The PDK used here is IHP SG13G2 with a modified .lib file: the timing, capacitance and power values were changed, while the .lef, .gds and wire RC files are unchanged. All results below are for the modified .lib, and differ from what the original PDK gives.

<file path="src/rtl/pq_multibank_buffer.sv">
// pq_multibank_buffer: N-bank round-robin frame buffer with one single-port RAM per bank.
// Optional feature macro: PQ_BUF_WLEN_EN adds per-bank frame length storage and the rd_len port.

module pq_sp_ram #(
  parameter int DATA_WIDTH = 8,
  parameter int ADDR_WIDTH = 4
) (
  input  logic                  clk,
  input  logic                  we,
  input  logic                  en,
  input  logic [ADDR_WIDTH-1:0] addr,
  input  logic [DATA_WIDTH-1:0] wdata,
  output logic [DATA_WIDTH-1:0] rdata
);
  localparam int DEPTH = 1 << ADDR_WIDTH;

  logic [DATA_WIDTH-1:0] mem_r [DEPTH];

  // Single port: the top never writes and reads the same bank in one cycle
  always_ff @(posedge clk) begin
    if (we) begin
      mem_r[addr] <= wdata;
    end else if (en) begin
      rdata <= mem_r[addr];
    end
  end
endmodule

module pq_multibank_buffer #(
  parameter int DATA_WIDTH = 8,
  parameter int ADDR_WIDTH = 4,
  parameter int NUM_BANKS  = 2,
  localparam int CNT_W     = $clog2(NUM_BANKS + 1)
) (
  input  logic                  clk,
  input  logic                  rst_n,
  input  logic                  wr_valid,
  output logic                  wr_ready,
  input  logic [DATA_WIDTH-1:0] wr_data,
  input  logic                  wr_last,
  output logic                  rd_bank_valid,
  input  logic                  rd_en,
  input  logic [ADDR_WIDTH-1:0] rd_addr,
  input  logic                  rd_done,
  output logic [DATA_WIDTH-1:0] rd_data,
  output logic                  rd_data_valid,
  output logic [CNT_W-1:0]      bank_cnt
`ifdef PQ_BUF_WLEN_EN
  ,
  output logic [ADDR_WIDTH:0]   rd_len
`endif
);
  localparam int BANK_W = $clog2(NUM_BANKS);

  logic [BANK_W-1:0]     wr_bank_r;
  logic [BANK_W-1:0]     rd_bank_r;
  logic [BANK_W-1:0]     rd_sel_r;
  logic [ADDR_WIDTH-1:0] wr_ptr_r;
  logic [CNT_W-1:0]      bank_cnt_r;
  logic                  rd_pend_r;
  logic                  rd_data_valid_r;
  logic [DATA_WIDTH-1:0] rd_data_r;
  logic [DATA_WIDTH-1:0] rd_mux_s;
  logic                  accept_s;
  logic                  commit_s;
  logic                  release_s;
  logic                  rd_fire_s;
  logic                  ptr_full_s;
  logic [DATA_WIDTH-1:0] ram_q [NUM_BANKS];

  // Round-robin successor; explicit compare so non-power-of-2 bank counts wrap correctly
  function automatic logic [BANK_W-1:0] next_bank(input logic [BANK_W-1:0] bank);
    if (bank == BANK_W'(NUM_BANKS - 1)) begin
      next_bank = {BANK_W{1'b0}};
    end else begin
      next_bank = bank + BANK_W'(1);
    end
  endfunction

  assign wr_ready      = rst_n & (bank_cnt_r < CNT_W'(NUM_BANKS));
  assign rd_bank_valid = (bank_cnt_r != {CNT_W{1'b0}});
  assign bank_cnt      = bank_cnt_r;
  assign rd_data       = rd_data_r;
  assign rd_data_valid = rd_data_valid_r;

  // Handshake decode
  always_comb begin
    accept_s   = wr_valid & wr_ready;
    ptr_full_s = (wr_ptr_r == {ADDR_WIDTH{1'b1}});
    commit_s   = accept_s & (wr_last | ptr_full_s);
    release_s  = rst_n & rd_done & rd_bank_valid;
    rd_fire_s  = rst_n & rd_en & rd_bank_valid;
  end

  // Fill-side pointers: word pointer and current fill bank
  always_ff @(posedge clk) begin
    if (!rst_n) begin
      wr_ptr_r  <= {ADDR_WIDTH{1'b0}};
      wr_bank_r <= {BANK_W{1'b0}};
    end else if (commit_s) begin
      wr_ptr_r  <= {ADDR_WIDTH{1'b0}};
      wr_bank_r <= next_bank(wr_bank_r);
    end else if (accept_s) begin
      wr_ptr_r  <= wr_ptr_r + ADDR_WIDTH'(1);
    end
  end

  // Read-side bank pointer, advanced on release
  always_ff @(posedge clk) begin
    if (!rst_n) begin
      rd_bank_r <= {BANK_W{1'b0}};
    end else if (release_s) begin
      rd_bank_r <= next_bank(rd_bank_r);
    end
  end

  // Committed-bank counter; simultaneous commit and release cancel out
  always_ff @(posedge clk) begin
    if (!rst_n) begin
      bank_cnt_r <= {CNT_W{1'b0}};
    end else begin
      case ({commit_s, release_s})
        2'b10:   bank_cnt_r <= bank_cnt_r + CNT_W'(1);
        2'b01:   bank_cnt_r <= bank_cnt_r - CNT_W'(1);
        default: bank_cnt_r <= bank_cnt_r;
      endcase
    end
  end

  // Read pipeline: bank select travels with the RAM read, then the output register
  always_ff @(posedge clk) begin
    if (!rst_n) begin
      rd_pend_r       <= 1'b0;
      rd_sel_r        <= {BANK_W{1'b0}};
      rd_data_valid_r <= 1'b0;
      rd_data_r       <= {DATA_WIDTH{1'b0}};
    end else begin
      rd_pend_r       <= rd_fire_s;
      rd_data_valid_r <= rd_pend_r;
      if (rd_fire_s) begin
        rd_sel_r <= rd_bank_r;
      end
      if (rd_pend_r) begin
        rd_data_r <= rd_mux_s;
      end
    end
  end

  // AND-OR output mux over bank read ports
  always_comb begin
    rd_mux_s = {DATA_WIDTH{1'b0}};
    for (int i = 0; i < NUM_BANKS; i++) begin
      rd_mux_s = rd_mux_s | (ram_q[i] & {DATA_WIDTH{rd_sel_r == BANK_W'(i)}});
    end
  end

  for (genvar g = 0; g < NUM_BANKS; g++) begin : g_bank
    logic                  we_s;
    logic                  en_s;
    logic [ADDR_WIDTH-1:0] addr_s;

    assign we_s   = accept_s & (wr_bank_r == BANK_W'(g));
    assign en_s   = rd_fire_s & (rd_bank_r == BANK_W'(g));
    assign addr_s = we_s ? wr_ptr_r : rd_addr;

    pq_sp_ram #(
      .DATA_WIDTH (DATA_WIDTH),
      .ADDR_WIDTH (ADDR_WIDTH)
    ) u_ram (
      .clk   (clk),
      .we    (we_s),
      .en    (en_s),
      .addr  (addr_s),
      .wdata (wr_data),
      .rdata (ram_q[g])
    );
  end

`ifdef PQ_BUF_WLEN_EN
  logic [ADDR_WIDTH:0] len_r [NUM_BANKS];

  // Per-bank frame length captured at commit
  always_ff @(posedge clk) begin
    if (!rst_n) begin
      for (int i = 0; i < NUM_BANKS; i++) begin
        len_r[i] <= {(ADDR_WIDTH + 1){1'b0}};
      end
    end else begin
      for (int i = 0; i < NUM_BANKS; i++) begin
        if (commit_s && (wr_bank_r == BANK_W'(i))) begin
          len_r[i] <= {1'b0, wr_ptr_r} + (ADDR_WIDTH + 1)'(1);
        end
      end
    end
  end

  // Length of the current read bank, zero when nothing is committed
  always_comb begin
    rd_len = {(ADDR_WIDTH + 1){1'b0}};
    for (int i = 0; i < NUM_BANKS; i++) begin
      rd_len = rd_len | (len_r[i] & {(ADDR_WIDTH + 1){rd_bank_valid && (rd_bank_r == BANK_W'(i))}});
    end
  end
`else
  // Without the length feature the frame length is not retained.
`endif

endmodule

</file>
<file path="config.mk">
export PLATFORM = ihp-sg13g2
export DESIGN_NAME = pq_multibank_buffer
export DESIGN_NICKNAME = d
export VERILOG_FILES = /design/src/rtl/pq_multibank_buffer.sv
export SDC_FILE = /design/constraint.sdc
export NUM_CORES = 1
export LEC_CHECK = 0
export BUFFER_PORTS_ARGS = -buffer_cell sg13g2_buf_2
export CAP_MARGIN = 40
export CELL_PAD_IN_SITES_DETAIL_PLACEMENT = 1
export CELL_PAD_IN_SITES_GLOBAL_PLACEMENT = 1
export CORE_MARGIN = 30
export CORE_UTILIZATION = 45
export CTS_CLUSTER_DIAMETER = 40
export DETAILED_ROUTE_END_ITERATION = 12
export LIB_FILES = /design/modified/sg13g2_stdcell_typ_1p20V_25C.lib
export PLACE_DENSITY = 0.68
export SYNTH_ARGS = -nofsm -noshare
export SYNTH_HDL_FRONTEND = slang
export SYNTH_SLANG_ARGS = --single-unit
</file>
<file path="constraint.sdc">
create_clock -name clk -period 1 [get_ports clk]
set_input_delay 0.05 -clock clk [delete_from_list [all_inputs] [get_ports clk]]
set_output_delay 0.05 -clock clk [all_outputs]
set_load 0.01 [all_outputs]
</file>
<file path="ihp-sg13g2_excerpts/config.mk">
# Excerpt of ihp-sg13g2/config.mk
# A value set with ?= is a default, which the design's own settings replace.
export DONT_USE_CELLS += \
sg13g2_lgcp_1 \
sg13g2_sighold \
sg13g2_slgcp_1 \
sg13g2_dfrbp_2
export MIN_ROUTING_LAYER    ?= Metal2
export MAX_ROUTING_LAYER    ?= Metal5
</file>
<file path="ihp-sg13g2_excerpts/tech.lef">
# Excerpt of ihp-sg13g2/lef/sg13g2_tech.lef
LAYER Metal1
  TYPE ROUTING ;
  DIRECTION HORIZONTAL ;
  PITCH 0.42 ;
  WIDTH 0.16 ;
END Metal1
LAYER Metal2
  TYPE ROUTING ;
  DIRECTION VERTICAL ;
  PITCH 0.48 ;
  WIDTH 0.20 ;
END Metal2
LAYER Metal3
  TYPE ROUTING ;
  DIRECTION HORIZONTAL ;
  PITCH 0.42 ;
  WIDTH 0.20 ;
END Metal3
LAYER Metal4
  TYPE ROUTING ;
  DIRECTION VERTICAL ;
  PITCH 0.48 ;
  WIDTH 0.20 ;
END Metal4
LAYER Metal5
  TYPE ROUTING ;
  DIRECTION HORIZONTAL ;
  PITCH 0.42 ;
  WIDTH 0.20 ;
END Metal5
# Excerpt of ihp-sg13g2/lef/sg13g2_stdcell.lef
SITE CoreSite
  CLASS CORE ;
  SIZE 0.48 BY 3.78 ;
END CoreSite
</file>
<file path="ihp-sg13g2_excerpts/setRC.tcl">
# Excerpt of ihp-sg13g2/setRC.tcl
# kohm/um and pF/um, for estimates until the routed wires are extracted.
set_layer_rc -layer Metal2 -resistance 2.53519E-03 -capacitance 1.69121E-04
set_layer_rc -layer Metal3 -resistance 1.54329E-03 -capacitance 1.82832E-04
set_layer_rc -layer Metal4 -resistance 6.31424E-04 -capacitance 1.66454E-04
set_layer_rc -layer Metal5 -resistance 6.84051E-04 -capacitance 8.57431E-05
set_wire_rc -signal -resistance 2.07259E-03 -capacitance 1.73072E-04
set_wire_rc -clock -resistance 2.48603E-03 -capacitance 1.44812E-04
</file>
<file path="ihp-sg13g2_excerpts/modified/cells.lib">
/* modified .lib: these are not the original PDK's values */
/* An excerpt, not the whole library; the values are the modified ones that the flow read. It holds,
   for a selection of cell families, the type with the most total area after synthesis of run 1. It
   also covers part of the worst setup path after synthesis of run 1. Some of that path's arcs have
   their delay table, with only the index points near the path's slews and loads. Where several
   tables fit an arc's edges, the slowest sets its delay; tables that set no delay on this path are
   left out. The other tables are samples, cut to their first index points. Everything else is left
   out. */
/* /design/modified/sg13g2_stdcell_typ_1p20V_25C.lib (modified) */
library (sg13g2_stdcell_typ_1p20V_25C) {
  delay_model : table_lookup;
  capacitive_load_unit (1,pf);
  leakage_power_unit : "1pW";
  time_unit : "1ns";
  voltage_unit : "1V";
  nom_voltage : 1.2;
  power_lut_template (POWER_7x7ds1) {
    variable_1 : input_transition_time;
    variable_2 : total_output_net_capacitance;
  }
  lu_table_template (TIMING_DELAY_7x7ds1) {
    variable_1 : input_net_transition;
    variable_2 : total_output_net_capacitance;
  }
  power_lut_template (passive_POWER_7x1ds1) {
    variable_1 : input_transition_time;
  }
  cell (sg13g2_a22oi_1) {
    area : 10.8486;
    cell_leakage_power : 155.529;
    pin (Y) {
      direction : "output";
      function : "!((A1*A2)+(B1*B2))";
      max_capacitance : 0.3;
      timing () {
        related_pin : "B1";
        timing_sense : negative_unate;
        timing_type : combinational;
        when : "(A1 * !A2)";
        cell_fall (TIMING_DELAY_7x7ds1) {
          index_1 ("0.0186, 0.0966, 0.174");
          index_2 ("0.001, 0.0234");
          values ( \
            "0.0290742, 0.098067", \
            "0.0481547, 0.125634", \
            "0.0597547, 0.149003" \
          );
        }
      }
    }
    pin (A1) {
      direction : "input";
      capacitance : 0.00341397;
    }
    pin (A2) {
      direction : "input";
      capacitance : 0.00340526;
    }
    pin (B1) {
      direction : "input";
      capacitance : 0.00334166;
    }
    pin (B2) {
      direction : "input";
      capacitance : 0.00331693;
    }
  }
  cell (sg13g2_and2_1) {
    area : 9.072;
    cell_leakage_power : 100.455;
    pin (X) {
      direction : "output";
      function : "(A*B)";
      max_capacitance : 0.3;
      timing () {
        related_pin : "A";
        timing_sense : positive_unate;
        timing_type : combinational;
        cell_rise (TIMING_DELAY_7x7ds1) {
          index_1 ("0.0186, 0.0966");
          index_2 ("0.001, 0.0234, 0.039");
          values ( \
            "0.0358006, 0.0729443, 0.0965439", \
            "0.0531831, 0.0908523, 0.114411" \
          );
        }
      }
    }
    pin (A) {
      direction : "input";
      capacitance : 0.00279682;
    }
    pin (B) {
      direction : "input";
      capacitance : 0.00278973;
    }
  }
  cell (sg13g2_buf_1) {
    area : 7.2576;
    cell_leakage_power : 88.2536;
    pin (X) {
      direction : "output";
      function : "A";
      max_capacitance : 0.3;
      internal_power () {
        related_pin : "A";
        rise_power (POWER_7x7ds1) {
          index_1 ("0.0186, 0.0966");
          index_2 ("0.001, 0.0234");
          values ( \
            "0.00525727, 0.00563447", \
            "0.00500761, 0.00531678" \
          );
        }
      }
    }
    pin (A) {
      direction : "input";
      capacitance : 0.00210495;
    }
  }
  cell (sg13g2_buf_4) {
    area : 14.5152;
    pin (X) {
      direction : "output";
      function : "A";
      max_capacitance : 1.2;
      timing () {
        related_pin : "A";
        timing_sense : positive_unate;
        timing_type : combinational;
        cell_fall (TIMING_DELAY_7x7ds1) {
          index_1 ("0.0186, 0.0966, 0.174");
          index_2 ("0.001, 0.0936");
          values ( \
            "0.0324712, 0.0658559", \
            "0.0519195, 0.0858286", \
            "0.064753, 0.0997469" \
          );
        }
      }
    }
    pin (A) {
      direction : "input";
      capacitance : 0.003443;
    }
  }
  cell (sg13g2_dfrbpq_1) {
    area : 48.9888;
    cell_leakage_power : 423.728;
    pin (Q) {
      direction : "output";
      function : "IQ";
      max_capacitance : 0.3;
      timing () {
        related_pin : "CLK";
        timing_sense : non_unate;
        timing_type : rising_edge;
        cell_fall (TIMING_DELAY_7x7ds1) {
          index_1 ("0.0186, 0.0966");
          index_2 ("0.001, 0.0234, 0.039");
          values ( \
            "0.0894853, 0.121288, 0.141364", \
            "0.111299, 0.143175, 0.16333" \
          );
        }
      }
    }
    pin (CLK) {
      direction : "input";
      capacitance : 0.0026312;
      internal_power () {
        rise_power (passive_POWER_7x1ds1) {
          index_1 ("0.0186, 0.0966, 0.174");
          values ( \
            "0.00927931, 0.00895482, 0.008977" \
          );
        }
      }
    }
    pin (D) {
      direction : "input";
      capacitance : 0.00134864;
    }
    pin (RESET_B) {
      direction : "input";
      capacitance : 0.00483233;
    }
    ff (IQ,IQN) {
      clear : "RESET_B'";
      clocked_on : "CLK";
      next_state : "D";
    }
  }
  cell (sg13g2_inv_1) {
    area : 5.4432;
    cell_leakage_power : 63.0032;
    pin (Y) {
      direction : "output";
      function : "!(A)";
      max_capacitance : 0.3;
      timing () {
        related_pin : "A";
        timing_sense : negative_unate;
        timing_type : combinational;
        cell_rise (TIMING_DELAY_7x7ds1) {
          index_1 ("0.0186, 0.0966, 0.174");
          index_2 ("0.001, 0.0234");
          values ( \
            "0.0115162, 0.0475423", \
            "0.0223067, 0.0713322", \
            "0.0276972, 0.0901768" \
          );
        }
      }
    }
    pin (A) {
      direction : "input";
      capacitance : 0.00226529;
    }
  }
  cell (sg13g2_mux2_1) {
    area : 18.144;
    cell_leakage_power : 147.803;
    pin (X) {
      direction : "output";
      function : "(!S*A0)+(S*A1)";
      max_capacitance : 0.3;
      timing () {
        related_pin : "S";
        timing_sense : positive_unate;
        timing_type : combinational;
        when : "(!A0 * A1)";
        cell_fall (TIMING_DELAY_7x7ds1) {
          index_1 ("0.0186, 0.0966");
          index_2 ("0.001, 0.0234");
          values ( \
            "0.0616917, 0.0992387", \
            "0.0790704, 0.116747" \
          );
        }
      }
      internal_power () {
        related_pin : "S";
        rise_power (POWER_7x7ds1) {
          index_1 ("0.0186, 0.0966, 0.174");
          index_2 ("0.001, 0.0234");
          values ( \
            "0.00907677, 0.00945737", \
            "0.00898543, 0.00934673", \
            "0.00895423, 0.00924473" \
          );
        }
      }
    }
    pin (A0) {
      direction : "input";
      capacitance : 0.00305861;
    }
    pin (A1) {
      direction : "input";
      capacitance : 0.00317307;
    }
    pin (S) {
      direction : "input";
      capacitance : 0.00555534;
    }
  }
  cell (sg13g2_nand2_1) {
    area : 7.2576;
    cell_leakage_power : 51.1847;
    pin (Y) {
      direction : "output";
      function : "!(A*B)";
      max_capacitance : 0.3;
      timing () {
        related_pin : "B";
        timing_sense : negative_unate;
        timing_type : combinational;
        cell_fall (TIMING_DELAY_7x7ds1) {
          index_1 ("0.0966, 0.174");
          index_2 ("0.001, 0.0234, 0.039");
          values ( \
            "0.031638, 0.0874818, 0.12165", \
            "0.0392047, 0.10407, 0.139921" \
          );
        }
      }
    }
    pin (A) {
      direction : "input";
      capacitance : 0.00245304;
    }
    pin (B) {
      direction : "input";
      capacitance : 0.0025314;
    }
  }
  cell (sg13g2_nor2_1) {
    area : 7.2576;
    cell_leakage_power : 62.1926;
    pin (Y) {
      direction : "output";
      function : "!(A+B)";
      max_capacitance : 0.3;
    }
    pin (A) {
      direction : "input";
      capacitance : 0.0022197;
    }
    pin (B) {
      direction : "input";
      capacitance : 0.00213091;
    }
  }
  cell (sg13g2_nor4_2) {
    area : 21.7728;
    pin (Y) {
      direction : "output";
      function : "!(A+B+C+D)";
      max_capacitance : 0.6;
      timing () {
        related_pin : "A";
        timing_sense : negative_unate;
        timing_type : combinational;
        cell_rise (TIMING_DELAY_7x7ds1) {
          index_1 ("0.0186, 0.0966");
          index_2 ("0.001, 0.0468, 0.078");
          values ( \
            "0.082291, 0.285724, 0.422166", \
            "0.101128, 0.304969, 0.4419" \
          );
        }
      }
    }
    pin (A) {
      direction : "input";
      capacitance : 0.00420398;
    }
    pin (B) {
      direction : "input";
      capacitance : 0.00417353;
    }
    pin (C) {
      direction : "input";
      capacitance : 0.0041406;
    }
    pin (D) {
      direction : "input";
      capacitance : 0.0040398;
    }
  }
  cell (sg13g2_o21ai_1) {
    area : 9.072;
    cell_leakage_power : 159.566;
    pin (Y) {
      direction : "output";
      function : "!((A1+A2)*B1)";
      max_capacitance : 0.3;
      timing () {
        related_pin : "A2";
        timing_sense : negative_unate;
        timing_type : combinational;
        cell_rise (TIMING_DELAY_7x7ds1) {
          index_1 ("0.0186, 0.0966, 0.174");
          index_2 ("0.001, 0.0234");
          values ( \
            "0.0508809, 0.188237", \
            "0.0764707, 0.219233", \
            "0.0944315, 0.249512" \
          );
        }
      }
    }
    pin (A1) {
      direction : "input";
      capacitance : 0.00354013;
    }
    pin (A2) {
      direction : "input";
      capacitance : 0.00350763;
    }
    pin (B1) {
      direction : "input";
      capacitance : 0.00337011;
    }
  }
  cell (sg13g2_or2_1) {
    area : 9.072;
    cell_leakage_power : 111.448;
    pin (X) {
      direction : "output";
      function : "(A+B)";
      max_capacitance : 0.3;
      timing () {
        related_pin : "A";
        timing_sense : positive_unate;
        timing_type : combinational;
        cell_fall (TIMING_DELAY_7x7ds1) {
          index_1 ("0.0186, 0.0966, 0.174");
          index_2 ("0.001, 0.0234");
          values ( \
            "0.0482187, 0.0818355", \
            "0.0634858, 0.0975302", \
            "0.0741494, 0.109069" \
          );
        }
      }
    }
    pin (A) {
      direction : "input";
      capacitance : 0.00274031;
    }
    pin (B) {
      direction : "input";
      capacitance : 0.0025498;
    }
  }
  cell (sg13g2_tiehi) {
    area : 7.2576;
    cell_leakage_power : 61.5501;
    pin (L_HI) {
      direction : "output";
      function : "1";
    }
  }
  cell (sg13g2_xnor2_1) {
    area : 14.5152;
    cell_leakage_power : 183.081;
    pin (Y) {
      direction : "output";
      function : "!(A^B)";
      max_capacitance : 0.3;
      timing () {
        related_pin : "A";
        timing_sense : non_unate;
        timing_type : combinational;
        cell_rise (TIMING_DELAY_7x7ds1) {
          index_1 ("0.0186, 0.0966, 0.174");
          index_2 ("0.001, 0.0234");
          values ( \
            "0.0315497, 0.108121", \
            "0.0475239, 0.126778", \
            "0.0574474, 0.142893" \
          );
        }
      }
    }
    pin (A) {
      direction : "input";
      capacitance : 0.00483474;
    }
    pin (B) {
      direction : "input";
      capacitance : 0.00437595;
    }
  }
}
</file>
(results with the modified .lib)
The excerpt's cells in the synthesized netlist of run 1
{ "synth_cell_usage": {"columns": ["cell", "count", "total_area_um2"], "rows": [
  ["dfrbpq_1", 291, 14255.7],
  ["mux2_1", 317, 5751.6],
  ["buf_1", 98, 711.2],
  ["nand2_1", 67, 486.3],
  ["a22oi_1", 39, 423.1],
  ["nor2_1", 44, 319.3],
  ["and2_1", 28, 254.0],
  ["o21ai_1", 25, 226.8],
  ["inv_1", 20, 108.9],
  ["buf_4", 7, 101.6],
  ["nor4_2", 4, 87.1],
  ["or2_1", 7, 63.5],
  ["xnor2_1", 3, 43.5],
  ["tiehi", 1, 7.3],
  ["other types (20)", 218, 2923.0],
  ["total", 1169, 25763.0]
]} }

Worst setup path after synthesis of run 1, arc by arc
OpenSTA, ideal clock, no wires.
{ "synth_path_start": {"kind": "register to register", "launch_clk_at_ns": 0.0000} }
{ "synth_path_arcs": {"columns": ["cell", "pins", "edge_in_out", "input_transition_ns", "load_pF", "cell_delay_ns", "t_out_ns"], "rows": [
  ["dfrbpq_1", "CLK to Q", "rise to fall", 0.0000, 0.0178, 0.1082, 0.1082],
  ["buf_8", "A to X", "fall to fall", 0.0364, 0.0171, 0.0402, 0.1483],
  ["or2_1", "A to X", "fall to fall", 0.0118, 0.0033, 0.0503, 0.1986],
  ["buf_4", "A to X", "fall to fall", 0.0151, 0.0146, 0.0365, 0.2352],
  ["o21ai_1", "A2 to Y", "fall to rise", 0.0136, 0.0123, 0.1183, 0.3535],
  ["nand2_1", "B to Y", "rise to fall", 0.1352, 0.0033, 0.0416, 0.3951],
  ["buf_4", "A to X", "fall to fall", 0.0238, 0.0339, 0.0457, 0.4407],
  ["mux2_1", "S to X", "fall to fall", 0.0210, 0.0030, 0.0657, 0.5064],
  ["a21o_1", "A2 to X", "fall to fall", 0.0201, 0.0042, 0.0818, 0.5882],
  ["nor4_2", "A to Y", "fall to rise", 0.0231, 0.0035, 0.0944, 0.6826],
  ["a22oi_1", "B1 to Y", "rise to fall", 0.0690, 0.0014, 0.0426, 0.7252]
]} }
{ "synth_capture": {"arrival_time_ns": 0.7252, "required_time_ns": 0.9296, "path_slack_ns": 0.2043} }

(results with the modified .lib)
==> impl_metrics.yaml, run 1 <==
min_path:
  hold_class: "primary input to flop"
floorplan:
  rows: 63
  core_area_sq_um: 56900
  nWellTaps: 0
  die_height_um: 299
  initial_core_util_pct: 45.3
  die_width_um: 299
  dieArea_sq_um: 89600
  io_pins: 31
worst_setup_path:
  crit_slowest_cell: "dlygate4sd3_1"
  cp_max_fo: 8
  worstPathRequired_ns: 1.11
  worst_setup_path_start_kind: "primary input"
  arrival_ns: 1.04
  cp_common_cell: "buf_1"
  endpoint_kind: "flop"
  path_cells: "dlygate4sd3_1 -> buf_2 -> nand2_1 -> or2_1 -> buf_1 -> buf_1 -> nor3_1 -> a21o_1 -> a221oi_1 -> and2_1 -> a22oi_1"
  slowest_delay_ns: 0.19
  crit_type: "primary input to flop"
layout:
  layout-drive-gt1-share_pct: 11.4
  stdcell_area_sq_um: 32700
  insertedDiodeCount: 0
  area_delta_synth_final_pct: 27.0
  final_cells: 1643
  final_nets: 1619
clock_tree:
  clkTransAtPathRegs_ns: 0.01
  cts_buffer_depth: 3
  postCtsSetupBuffers: 0
  clock_latency_ns: 0.18
  cts_num_sinks: 291
  numCtsBuffers: 77
  htreeDepth: 4
  tritoncts: "done"
  root_buffer: "buf_8"
job:
  drv_cap: 0
drt:
  firstDrtPassIters: 5
  ant_nets: 0
  avgViaCountPerCell: 5.84
  wire_per_inst_um: 34.2
  dr_total_vias: 9598
  drt-initial-drc-count: 402
  routed_wl_um: 56100
  drc: 0
sta:
  timing.hold.ws_ns: 0.0608
  slew_headroom_pct: 91.1
  worstMarginPinSlew_ns: 0.223
  fin_skew_ns: 0.00550
  hold_viol_final: 0
  finalSetupTns_ns: 0
  fin_crit_sh_pct: 93.3
  setup_viol: 0
  rsz0062_at_grt: "no"
  fin_crit_ns: 0.933
  drv_fanout: 1
  fmax_ghz: 1.07
  slew_violations: 0
global_route:
  antenna_found_initial: 0
  grt_max_degree: 17
  overflow: 0
  grt_pass1_wl_um: 83600
  first_global_vias: 10800
  track_usage_pct: 8.23
place:
  placedCellCount: 1511
  detailed_place.area_sq_um: 28200
  place.gp.congestion: 0.486
  portBuffers: 30
  dp_hpwl_um: 42100
synthesis:
  yosys.area.top_type: "dfrbpq_1"
  synth_seq_area_share_pct: 55.3
  synthCells: 1169
  yosysWarningCount: 1
  synth.most_common_cell: "mux2_1"
  synthesis.area_sq_um: 25800
  synth.avg_cell_area_sq_um: 22.0
  synth_commonest_cells: "mux2_1 (317), dfrbpq_1 (291), buf_1 (98)"
  synthTopCellsByArea: "dfrbpq_1 (55%), mux2_1 (22%), mux4_1 (3.3%)"
  ys_dominant_reg_cell: "dfrbpq_1"
  yosys.area.top_type_share_pct: 55.3
  post_synth_num_cell_types: 34
  synth-seq-cells: 291
outcome:
  failed_checks: "max-fanout violations"
  outcome: "finished, violations left"
pwr:
  p_leak_uw: 1.60
  power_uw: 33500
  powerDensity_nw_per_um2: 1020
  ir_drop_mv: 28.6
-- metrics by stage --
step                      setup WS (ns)  utilization [%]
after floorplan                   0.204                -
after global placement           0.0627             49.6
after detailed placement         0.0164             49.6
after CTS                        0.0307             57.4
after global routing            0.00474             57.5
final                            0.0675             57.5
-- layout make-up --
class / instances / area [sq um]
Tie cell: 291 / 2110
Multi-Input combinational cell: 730 / 10300
Clock inverter: 19 / 174
Sequential cell: 291 / 14300
Fill cell: 3312 / 24200
Clock buffer: 102 / 4140
Timing Repair Buffer: 190 / 1660
Inverter: 20 / 109
-- worst paths after layout --
check	slack (ns)	cells after the start	end	startpoint
max reg2reg	0.07	9	g_bank[1].u_ram.rdata[4]$_DFFE_PP_	bank_cnt[1]$_SDFFE_PN0P_
min reg2reg	0.17	1	g_bank[1].u_ram.mem_r[8][1]$_DFFE_PP_	g_bank[1].u_ram.mem_r[8][1]$_DFFE_PP_
max	0.07	11	g_bank[1].u_ram.rdata[4]$_DFFE_PP_	rst_n
min	0.06	5	wr_ptr_r[0]$_SDFFE_PP0P_	wr_valid
-- cells in the final DEF, fill, tap and decap left out, types with 22 or more instances in the layout --
| cell | instances |
|---|---|
| a21oi_1 | 41 |
| a22oi_1 | 39 |
| and2_1 | 28 |
| buf_1 | 120 |
| buf_16 | 85 |
| buf_2 | 59 |
| dfrbpq_1 | 291 |
| mux2_1 | 317 |
| mux4_1 | 22 |
| nand2_1 | 67 |
| nand3_1 | 26 |
| nor2_1 | 44 |
| nor2b_1 | 22 |
| o21ai_1 | 25 |
| tiehi | 291 |
-- cell families after synthesis --
kind of cell           count (synthesis)  share of synthesized area, %
AO/OA/AOI/OAI                        131                          5.34
multiplexers                         339                          25.6
buffers and inverters                147                          4.77
XOR/XNOR                               4                         0.225
flip-flops                           291                          55.3
other                                  1                        0.0282
AND/OR/NAND/NOR                      256                          8.72
-- report_power, final --
part | switching [uW] | internal [uW]
Sequential | 334 | 14200
Clock | 4710 | 12200
Combinational | 1090 | 938
-- critical path, delay by kind of cell --
family          cells  cell delay [ns]
buf+inv             4             0.42
compound gates      3             0.30
simple gates        4             0.26
-- sequential cells by signal, summed over array words and instances (netlist names) --
register / flops
g_bank.u_ram.mem_r: 256
g_bank.u_ram.rdata: 16
rd_data: 8
wr_ptr_r: 4
bank_cnt: 2
rd_bank_r: 1
rd_data_valid: 1
rd_pend_r: 1
rd_sel_r: 1
wr_bank_r: 1
-- timing repair --
item / 4_1_cts / 5_1_grt
setup endpoints to repair: 0 / 3
gates resized for setup: 0 / 1
hold endpoints to repair: 25 / 4
hold buffers: 9 / 2
-- per-layer routing --
layer   track usage [%]  routed length, um
Metal5                0                 27
Metal2             18.7              28200
Metal3             14.5              27000
Metal4            0.114                874
Note: power is estimated with default switching activity, not from simulation.
==> inputs of run 2 (changes only) <==
- PLACE_DENSITY: 0.68 -> 0.8
(results with the modified .lib)
==> run 2 against run 1 <==
- worst hold slack worse by 0.037 ns
- highest routed layer is now Metal4
- maximum frequency shrank 4.4%
- sequential share of layout area rose by 1.2 points
- clock power decreased by 15%
- total power fell by 7.5%
- flip-flop and latch count did not move
- core utilization decreased by 1.6 points
- largest power group is now sequential cells
- worst setup slack got worse by 0.043 ns
- largest cell class unchanged
- the run now ends clean
- clock skew rose by 0.0027 ns
==> impl_metrics.yaml, run 2 (same netlist as run 1, synthesis figures left out) <==
layout:
  regMostFlops: "g_bank.u_ram.mem_r"
  post-route-util_pct: 55.9
  insertedDiodeCount: 0
  final_nets: 1595
  layout-drive-gt1-share_pct: 10.6
  fillers: 3407
  layout_common_cells: "mux2_1 (317), tiehi (291), dfrbpq_1 (290), buf_1 (119), buf_16 (67)"
  layout_commonest_cell: "mux2_1"
  largest_register_ffs: 256
  final_cells: 1615
  area_delta_synth_final_pct: 23.5
global_route:
  first_global_vias: 10900
  track_usage_pct: 8.16
  grt_max_degree: 9
  grt_pass1_wl_um: 84200
  overflow: 0
  antenna_found_initial: 0
worst_setup_path:
  arrival_ns: 1.06
  worst_setup_path_start_kind: "flop"
  rr_endpoint: "g_bank[0].u_ram.rdata[1]$_DFFE_PP_"
  endpoint_kind: "flop"
  slowest_delay_ns: 0.13
  cp_top_family: "simple AND/OR/NAND/NOR gates"
  worstPathRequired_ns: 1.09
  crit_slowest_cell: "a22oi_1"
  reg2regPathDepth: 10
  rr_startpoint: "bank_cnt[1]$_SDFFE_PN0P_"
  crit_type: "flop to flop"
  path_buf_inv: 3
  cp_max_fo: 7
  path_cells: "nor2_2 -> nand3_1 -> nand2_1 -> buf_4 -> buf_2 -> buf_2 -> mux2_1 -> a22oi_1 -> a21oi_1 -> nand2b_1"
  cp_common_cell: "buf_2"
  ff2ff_setup_slack_ns: 0.02
sta:
  fin_crit_sh_pct: 97.6
  fin_crit_ns: 0.976
  slew_headroom_pct: 90.4
  fmax_ghz: 1.03
  drv_fanout: 0
  hold_viol_final: 0
  slew_violations: 0
  rsz0062_at_grt: "no"
  finalSetupTns_ns: 0
  setup_viol: 0
  worstMarginPinSlew_ns: 0.241
  setup_slack_ns: 0.0244
  fin_skew_ns: 0.00819
min_path:
  hp-start: "wr_data[2]"
  min_to: "g_bank[1].u_ram.mem_r[3][2]$_DFFE_PP_"
  worstHoldPathCells: 2
  hold_class: "primary input to flop"
clock_tree:
  numCtsBuffers: 63
  cts_buffer_depth: 3
  root_buffer: "buf_8"
  clkTransAtPathRegs_ns: 0.01
  clock_latency_ns: 0.16
  tritoncts: "done"
  htreeDepth: 3
  cts_num_sinks: 291
drt:
  avgViaCountPerCell: 6.11
  wire_per_inst_um: 34.9
  firstDrtPassIters: 4
  drt-initial-drc-count: 574
  ant_nets: 0
  dr_total_vias: 9867
  routed_wl_um: 56400
  drc: 0
place:
  place.gp.congestion: 0.494
  placedCellCount: 1511
  dp_hpwl_um: 41400
  portBuffers: 30
  place_ws_ns: 0.0782
floorplan:
  die_height_um: 299
  nWellTaps: 0
  rows: 63
  io_pins: 31
  core_area_sq_um: 56900
  initial_core_util_pct: 45.3
  die_width_um: 299
  dieArea_sq_um: 89600
pwr:
  seqPwrFrac_pct: 47.0
  p_clk_share_pct: 46.5
  power_uw: 31000
  p_int_uw: 25300
  ir_drop_mv: 16.2
  powerDensity_nw_per_um2: 975
  power.switching_uw: 5690
  p_leak_uw: 1.63
  swShare_pct: 18.3
  p_comb_share_pct: 6.5
outcome:
  outcome: "complete, no violations"
job:
  drv_cap: 0
run 2: cell count changes in the layout (fill, tap and decap cells not counted):
cell           change
inv_2              -2
buf_2              +1
buf_1              -1
inv_4              -3
dfrbpq_1           -1
buf_8              +6
dlygate4sd3_1     -10
nor3_1             +1
buf_16            -18
dfrbpq_2           +1
nand2_1            -1
buf_4              -1
nor3_2             -1
nand2_2            +1
run 2: power groups by stage:
stage | Sequential, uW | Combinational [uW] | Clock (uW)
after floorplan | 14500 | 1430 | 0
after global placement | 14600 | 1890 | 0
after detailed placement | 14600 | 1940 | 0
after CTS | 14600 | 1990 | 14500
after global routing | 14600 | 2210 | 14900
final | 14600 | 2030 | 14400
run 2: how the worst max path moves through the flow:
stage                                          to                      from  slack (ns)  depth (start not counted)
4_1_cts        g_bank[0].u_ram.rdata[1]$_DFFE_PP_  bank_cnt[1]$_SDFFE_PN0P_        0.04                         10
2_1_floorplan  g_bank[0].u_ram.rdata[3]$_DFFE_PP_  bank_cnt[1]$_SDFFE_PN0P_        0.20                         10
5_1_grt        g_bank[1].u_ram.rdata[5]$_DFFE_PP_  bank_cnt[1]$_SDFFE_PN0P_       0.001                          9
6_report       g_bank[0].u_ram.rdata[1]$_DFFE_PP_  bank_cnt[1]$_SDFFE_PN0P_        0.02                         10
3_5_place_dp   g_bank[1].u_ram.rdata[2]$_DFFE_PP_  bank_cnt[1]$_SDFFE_PN0P_        0.08                          8
3_3_place_gp   g_bank[1].u_ram.rdata[2]$_DFFE_PP_                     rst_n        0.09                          9
run 2: metal layers:
layer	vias up	GRT usage, %	wire length (um)
Metal5	-	0	0
Metal4	0	0.0997	1400
Metal3	194	13.2	25400
Metal2	4713	20.0	29600
Metal1	4960	-	-
run 2: layout make-up:
| cell class | instances | area, sq um | area share (%) |
|---|---|---|---|
| clock inverter | 14 | 127 | 0.399 |
| sequential | 291 | 14300 | 44.8 |
| inverter | 20 | 109 | 0.342 |
| clock buffer | 89 | 3460 | 10.9 |
| timing repair buffer | 180 | 1490 | 4.68 |
| tie | 291 | 2110 | 6.64 |
| multi-input combinational | 730 | 10300 | 32.3 |
run 2: per-stage QoR:
step                hold slack (ns)  cell area [sq um]
floorplan                     0.115              27900
global placement              0.143              28200
detailed placement            0.144              28200
CTS                         0.00442              31800
global route                0.00360              31800
finish                       0.0233              31800
run 2: timing repair:
item / 4_1_cts / 5_1_grt
hold endpoints to repair: 1 / 0
setup buffers: 0 / 0
hold buffers: 1 / 0
setup endpoints to repair: 0 / 6
resized for setup: 0 / 2
